## config.mk

```make
export PLATFORM = ihp-sg13g2
export DESIGN_NAME = ripemd160_chain_finalize
export DESIGN_NICKNAME = d
export VERILOG_FILES = /design/src/rtl/ripemd160_chain_finalize.sv
export SDC_FILE = /design/constraint.sdc
export NUM_CORES = 2
export LEC_CHECK = 0
export BUFFER_PORTS_ARGS = -buffer_cell sg13g2_buf_4
export CAP_MARGIN = 20
export CORE_MARGIN = 35
export CORE_UTILIZATION = 55
export CTS_CLUSTER_DIAMETER = 30
export DETAILED_ROUTE_END_ITERATION = 8
export GPL_ROUTABILITY_DRIVEN = 1
export PLACE_DENSITY = 0.83
export SLEW_MARGIN = 20
export SYNTH_ARGS = -nofsm -noshare
export SYNTH_HDL_FRONTEND = slang
export SYNTH_SLANG_ARGS = --single-unit
```

## constraint.sdc

```tcl
create_clock -name clk -period 5.5 [get_ports clk]
set_input_delay 1.1 -clock clk [delete_from_list [all_inputs] [get_ports clk]]
set_output_delay 1.1 -clock clk [all_outputs]
set_load 0.005 [all_outputs]
```

## src/rtl/ripemd160_chain_finalize.sv

```systemverilog
// RIPEMD-160 multi-channel finaliser: folds left/right compression-line results into
// per-channel chaining values and emits the 160-bit digest on each message's last block.
module ripemd160_chain_finalize #(
  parameter int NUM_CH    = 4,
  parameter int CH_W      = 2,
  parameter bit DIGEST_LE = 1'b0
) (
  input  logic              clk,
  input  logic              rst_n,
  input  logic              i_valid,
  output logic              i_ready,
  input  logic [CH_W-1:0]   i_ch,
  input  logic              i_first,
  input  logic              i_last,
  input  logic [159:0]      i_left,
  input  logic [159:0]      i_right,
  input  logic [CH_W-1:0]   cv_sel,
  output logic [159:0]      cv_data,
  output logic              o_valid,
  input  logic              o_ready,
  output logic [CH_W-1:0]   o_ch,
  output logic [159:0]      o_digest,
  output logic [NUM_CH-1:0] o_busy,
  output logic              o_err
);

  localparam logic [159:0] IV = 160'h67452301_efcdab89_98badcfe_10325476_c3d2e1f0;

  logic [159:0] cv_q [NUM_CH];

  logic         accept;
  logic         ch_ok;
  logic         ch_busy;
  logic [159:0] ch_cv;
  logic         sel_busy;
  logic [159:0] sel_cv;
  logic [159:0] base;
  logic [31:0]  bw [5];
  logic [31:0]  lw [5];
  logic [31:0]  rw [5];
  logic [159:0] fold;
  logic [159:0] fold_out;

  function automatic logic [31:0] bswap(input logic [31:0] w);
    return {w[7:0], w[15:8], w[23:16], w[31:24]};
  endfunction

  assign i_ready = ~o_valid | o_ready;
  assign accept  = i_valid & i_ready;

  // Channel lookups are done by compare loops so out-of-range indices simply miss.
  always_comb begin
    ch_cv    = IV;
    ch_busy  = 1'b0;
    ch_ok    = 1'b0;
    sel_cv   = IV;
    sel_busy = 1'b0;
    for (int k = 0; k < NUM_CH; k++) begin
      if (int'(i_ch) == k) begin
        ch_cv   = cv_q[k];
        ch_busy = o_busy[k];
        ch_ok   = 1'b1;
      end
      if (int'(cv_sel) == k) begin
        sel_cv   = cv_q[k];
        sel_busy = o_busy[k];
      end
    end
  end

  assign cv_data = sel_busy ? sel_cv : IV;

  // An idle channel always starts from IV, even if the first flag was missing.
  assign base = (i_first | ~ch_busy) ? IV : ch_cv;

  always_comb begin
    for (int i = 0; i < 5; i++) begin
      bw[i] = base[159-32*i -: 32];
      lw[i] = i_left[159-32*i -: 32];
      rw[i] = i_right[159-32*i -: 32];
    end
  end

  assign fold = {bw[1] + lw[2] + rw[3],
                 bw[2] + lw[3] + rw[4],
                 bw[3] + lw[4] + rw[0],
                 bw[4] + lw[0] + rw[1],
                 bw[0] + lw[1] + rw[2]};

  always_comb begin
    fold_out = fold;
    if (DIGEST_LE) begin
      for (int i = 0; i < 5; i++) begin
        fold_out[32*i +: 32] = bswap(fold[32*i +: 32]);
      end
    end
  end

  always_ff @(posedge clk or negedge rst_n) begin
    if (!rst_n) begin
      o_valid  <= 1'b0;
      o_ch     <= '0;
      o_digest <= '0;
      o_busy   <= '0;
      o_err    <= 1'b0;
      for (int k = 0; k < NUM_CH; k++) begin
        cv_q[k] <= IV;
      end
    end else begin
      if (o_valid && o_ready) begin
        o_valid <= 1'b0;
      end
      if (accept) begin
        if (!ch_ok) begin
          o_err <= 1'b1;
        end else begin
          if (i_first == ch_busy) begin
            o_err <= 1'b1;
          end
          for (int k = 0; k < NUM_CH; k++) begin
            if (int'(i_ch) == k) begin
              cv_q[k]   <= i_last ? IV : fold;
              o_busy[k] <= ~i_last;
            end
          end
          if (i_last) begin
            o_valid  <= 1'b1;
            o_ch     <= i_ch;
            o_digest <= fold_out;
          end
        end
      end
    end
  end

endmodule

```

==> out/summary.json <==
{
  "status": {"value": "finished, violations left"},
  "violations": {"value": "max-fanout violations"},
  "p_clk_share": {"value": 41.8, "unit": "%"},
  "core_area": {"value": 191100, "unit": "um^2"},
  "maxClockFrequency": {"value": 186.4, "unit": "MHz"},
  "max_fanout_violation_count": {"value": 1},
  "slew-limit-headroom": {"value": 75.71, "unit": "%"},
  "first_drt_iteration_drcs": {"value": 5420},
  "fin_crit_sh": {"value": 97.54, "unit": "%"},
  "placed_area": {"value": 113300, "unit": "um^2"},
  "yosysTopAreaCellShare": {"value": 37.20, "unit": "%"},
  "antenna_cells_inserted": {"value": 0},
  "worst_ir_drop_vdd": {"value": 9.560, "unit": "mV"},
  "syn_area": {"value": 106400, "unit": "um^2"},
  "total_length_of_routed_wires": {"value": 315.0, "unit": "mm"},
  "dr_wl_metal4": {"value": 29.88, "unit": "mm"},
  "timing.critical_path.to_type": {"value": "flip-flop"},
  "number_of_optimization_iterations_in_the_first_detailed_route_pass": {"value": 5},
  "net-switching-power": {"value": 7.787, "unit": "mW"},
  "vias": {"value": 58008},
  "r2r.worst_path.cells": {"value": 23},
  "worst_clock_skew": {"value": 0.02647, "unit": "ns"},
  "timing.final.setup_violations": {"value": 0},
  "post-route-drc-count": {"value": 0},
  "initial_core_util": {"value": 55.68, "unit": "%"},
  "crit_chain": {"value": "buf_4 -> buf_2 -> buf_2 -> buf_2 -> mux4_1 -> and2_1 -> o21ai_1 -> nand3_1 -> a221oi_1 -> or3_1 -> nand4_1 -> and4_1 -> a221oi_1 -> a21o_1 -> a221oi_1 -> nand4_1 -> nand3_1 -> o21ai_1 -> a22oi_1 -> a221oi_1 -> xnor2_1 -> nand2b_2 -> o21ai_1"},
  "required": {"value": 5.78, "unit": "ns"},
  "routedWlPerCell": {"value": 39.95, "unit": "um"},
  "synth-seq-area-share": {"value": 37.20, "unit": "%"},
  "critical_path.startpoint_type": {"value": "input port"},
  "synthCells": {"value": 6918},
  "min_path_cells": {"value": 2},
  "synth.ff_latch_count": {"value": 808},
  "filler_cell_count_in_the_final_layout": {"value": 8130},
  "layout-drive-gt1-share": {"value": 14.87, "unit": "%"},
  "cts-root-buf": {"value": "buf_16"},
  "netlist.top_cell.by_area": {"value": "dfrbpq_1"},
  "cp_delay_by_family_top": {"value": "compound AO/OA/AOI/OAI gates"},
  "critical_path.max_fanout": {"value": 8},
  "final_nets": {"value": 8051},
  "design.die.area": {"value": 260000, "unit": "um^2"},
  "clock_tree.buffer_depth": {"value": 4},
  "post_drt_via_cell_ratio": {"value": 7.356},
  "tap_cells": {"value": 0},
  "place_worst_setup_slack": {"value": -0.1710, "unit": "ns"},
  "drv_cap": {"value": 0},
  "layout.core_utilization": {"value": 68.11, "unit": "%"},
  "grt_first_pass_wirelength": {"value": 446.8, "unit": "mm"},
  "critPathMaxStageDelay": {"value": 0.36, "unit": "ns"},
  "overall_overflow_remaining_after_global_route": {"value": 0},
  "die_x": {"value": 509.9, "unit": "um"},
  "synth_warnings": {"value": 1},
  "report.final.slew_viol_count": {"value": 0},
  "syn-num-nets": {"value": 7248},
  "core.rowCount": {"value": 115},
  "critical-path-top-cell-by-count": {"value": "a221oi_1"},
  "cts_tree": {"value": "built"},
  "finalWorstSetupSlack": {"value": 0.1351, "unit": "ns"},
  "htreeDepth": {"value": 6},
  "worst_path_max_delay_cell": {"value": "a221oi_1"},
  "yosys-top-cells-area": {"value": "dfrbpq_1, mux4_1, o21ai_1, nand2_1, xnor2_1"},
  "num_clock_sinks": {"value": 808},
  "pwr-share-seq": {"value": 37.2, "unit": "%"},
  "hold_viol": {"value": 0},
  "cp.buffers_inverters": {"value": 4},
  "dpl.hpwl": {"value": 239.1, "unit": "mm"},
  "worst_min_delay_path_class": {"value": "flip-flop to flip-flop"},
  "groute.usage.overall": {"value": 14.97, "unit": "%"},
  "port_buffer_count": {"value": 658},
  "swShare": {"value": 25.77, "unit": "%"},
  "combinationalPowerShare": {"value": 21.0, "unit": "%"},
  "number_of_antenna_violations_at_the_first_check_in_global_routing": {"value": 1},
  "cts.reportedPaths.clkPinSlew": {"value": 0.02, "unit": "ns"},
  "die_height": {"value": 509.9, "unit": "um"},
  "synthDistinctLibCells": {"value": 41},
  "mean_post_synth_cell_area": {"value": 15.38, "unit": "um^2"},
  "metal2Wirelength": {"value": 148.2, "unit": "mm"},
  "route.antenna.remaining_nets": {"value": 0},
  "place_congestion": {"value": 0.5846},
  "final_period_minus_worst_setup_slack": {"value": 5.365, "unit": "ns"},
  "grt_start_max_net_pins": {"value": 17},
  "power_density": {"value": 232.1, "unit": "nW/um^2"},
  "max_slew.worst_pin.slew": {"value": 0.6090, "unit": "ns"},
  "power.static_leakage": {"value": 5074, "unit": "nW"},
  "worst_skew_pair.late_latency": {"value": 0.44, "unit": "ns"},
  "post-layout-total-power": {"value": 30.22, "unit": "mW"},
  "final_design_area_no_fill": {"value": 130200, "unit": "um^2"},
  "timing.critical_path.arrival": {"value": 5.64, "unit": "ns"},
  "cp_num_cells": {"value": 23},
  "flow.area_growth_from_synthesis": {"value": 22.33, "unit": "%"},
  "internal_power": {"value": 22.42, "unit": "mW"},
  "first_global_vias": {"value": 53716},
  "final_hold_slack": {"value": 0.2848, "unit": "ns"},
  "metal3_wirelength": {"value": 135.8, "unit": "mm"},
  "boundaryPins": {"value": 659},
  "cts_buffers": {"value": 306},
  "critical_path_class": {"value": "input port to flip-flop"}
}
## path summary, 6_finish.rpt
| kind | start | to | slack [ns] |
|---|---|---|---|
| min in group asynchronous | rst_n | o_digest[22] | 0.96 |
| worst min register to register | o_digest[93] | o_digest[93] | 0.28 |
| worst max register to register | o_busy[3] | cv_q[127] | 0.65 |
| max in group asynchronous | rst_n | o_digest[108] | 2.91 |
| worst min-delay path | o_digest[93] | o_digest[93] | 0.28 |
| worst max-delay path | i_ch[1] | cv_q[127] | 0.14 |
## cell type report
cell class	instances	area, um^2	share of cell area, %
clock buffer	370	16090	12.36
clock inverter	103	691.3	0.5310
inverter	204	1112	0.8544
multi-input combinational	5090	58280	44.77
sequential	808	39580	30.41
timing repair buffer	1311	14420	11.08
## metal layers
layer	part of all wire [%]	vias up	GRT usage, %
Metal1	-	26387	-
Metal2	47	27600	36.29
Metal3	43	3917	23.07
Metal4	9.5	104	1.754
Metal5	0.37	-	0.1170
## cells in the final DEF, fill, tap and decap left out, types with 187 or more instances in the layout
master       n
dfrbpq_1   808
buf_16     338
nor2_1     382
buf_1      607
nand2_1   1137
and2_1     187
mux4_1     322
inv_1      256
xnor2_1    384
o21ai_1   1059
a21oi_1    270
buf_4      662
## timing repair
item / in CTS / in global routing
resized for setup: 0 / 1
hold buffers: 0 / 0
endpoints found under the setup margin: 0 / 25
hold endpoints to repair: 0 / 0
setup buffers: 0 / 8
## power by group through the flow
stage          logic [mW]  clock network, mW  registers, mW
4_1_cts              6.28               12.5           11.2
5_1_grt              6.82               12.8           11.3
2_1_floorplan        3.79                  0           10.9
6_report             6.36               12.6           11.2
3_3_place_gp         5.93                  0           11.1
3_5_place_dp         6.11                  0           11.2
## worst min-delay path: stages (launching register included)
cell and delay, ns:
dfrbpq_1 0.17, nand2_1 0.04, o21ai_1 0.04
## Yosys cell counts (all sizes together)
cell type  instances
dfrbpq           808
or2              134
and3              57
nand3            164
xnor2            384
or3               26
a221oi            67
buf              816
o21ai           1059
inv              204
and2             187
nor3             111
xor2             152
and4              12
nor2b             51
a21o             108
nand4             41
nor4              21
nand3b            17
a21oi            286
or4                8
mux2              92
a22oi             90
nand2           1141
mux4             322
nor2             385
nand2b           175
## logic make-up (layout without fill, tap and decap cells)
group	Yosys count	count (layout)	synth area share, %
AND/OR/NAND/NOR	2530	2530	19.68
AO/OA/AOI/OAI	1610	1610	14.67
buffers and inverters	1020	1988	8.038
flip-flops	808	808	37.20
XOR/XNOR	536	536	7.312
multiplexers	414	414	13.10
## flip-flops by register name, summed over array words and instances, names as in the netlist
register,count
cv_q,640
o_busy,4
o_ch,2
o_digest,160
o_err,1
o_valid,1
## stage by stage
step,TNS (ns),std cells
6_report,0,7886
4_1_cts,0,7878
3_5_place_dp,-2.227,7405
3_3_place_gp,-0.06032,7405
2_1_floorplan,0,6918
5_1_grt,-0.02118,7886
Note: power is estimated with default switching activity, not from simulation.
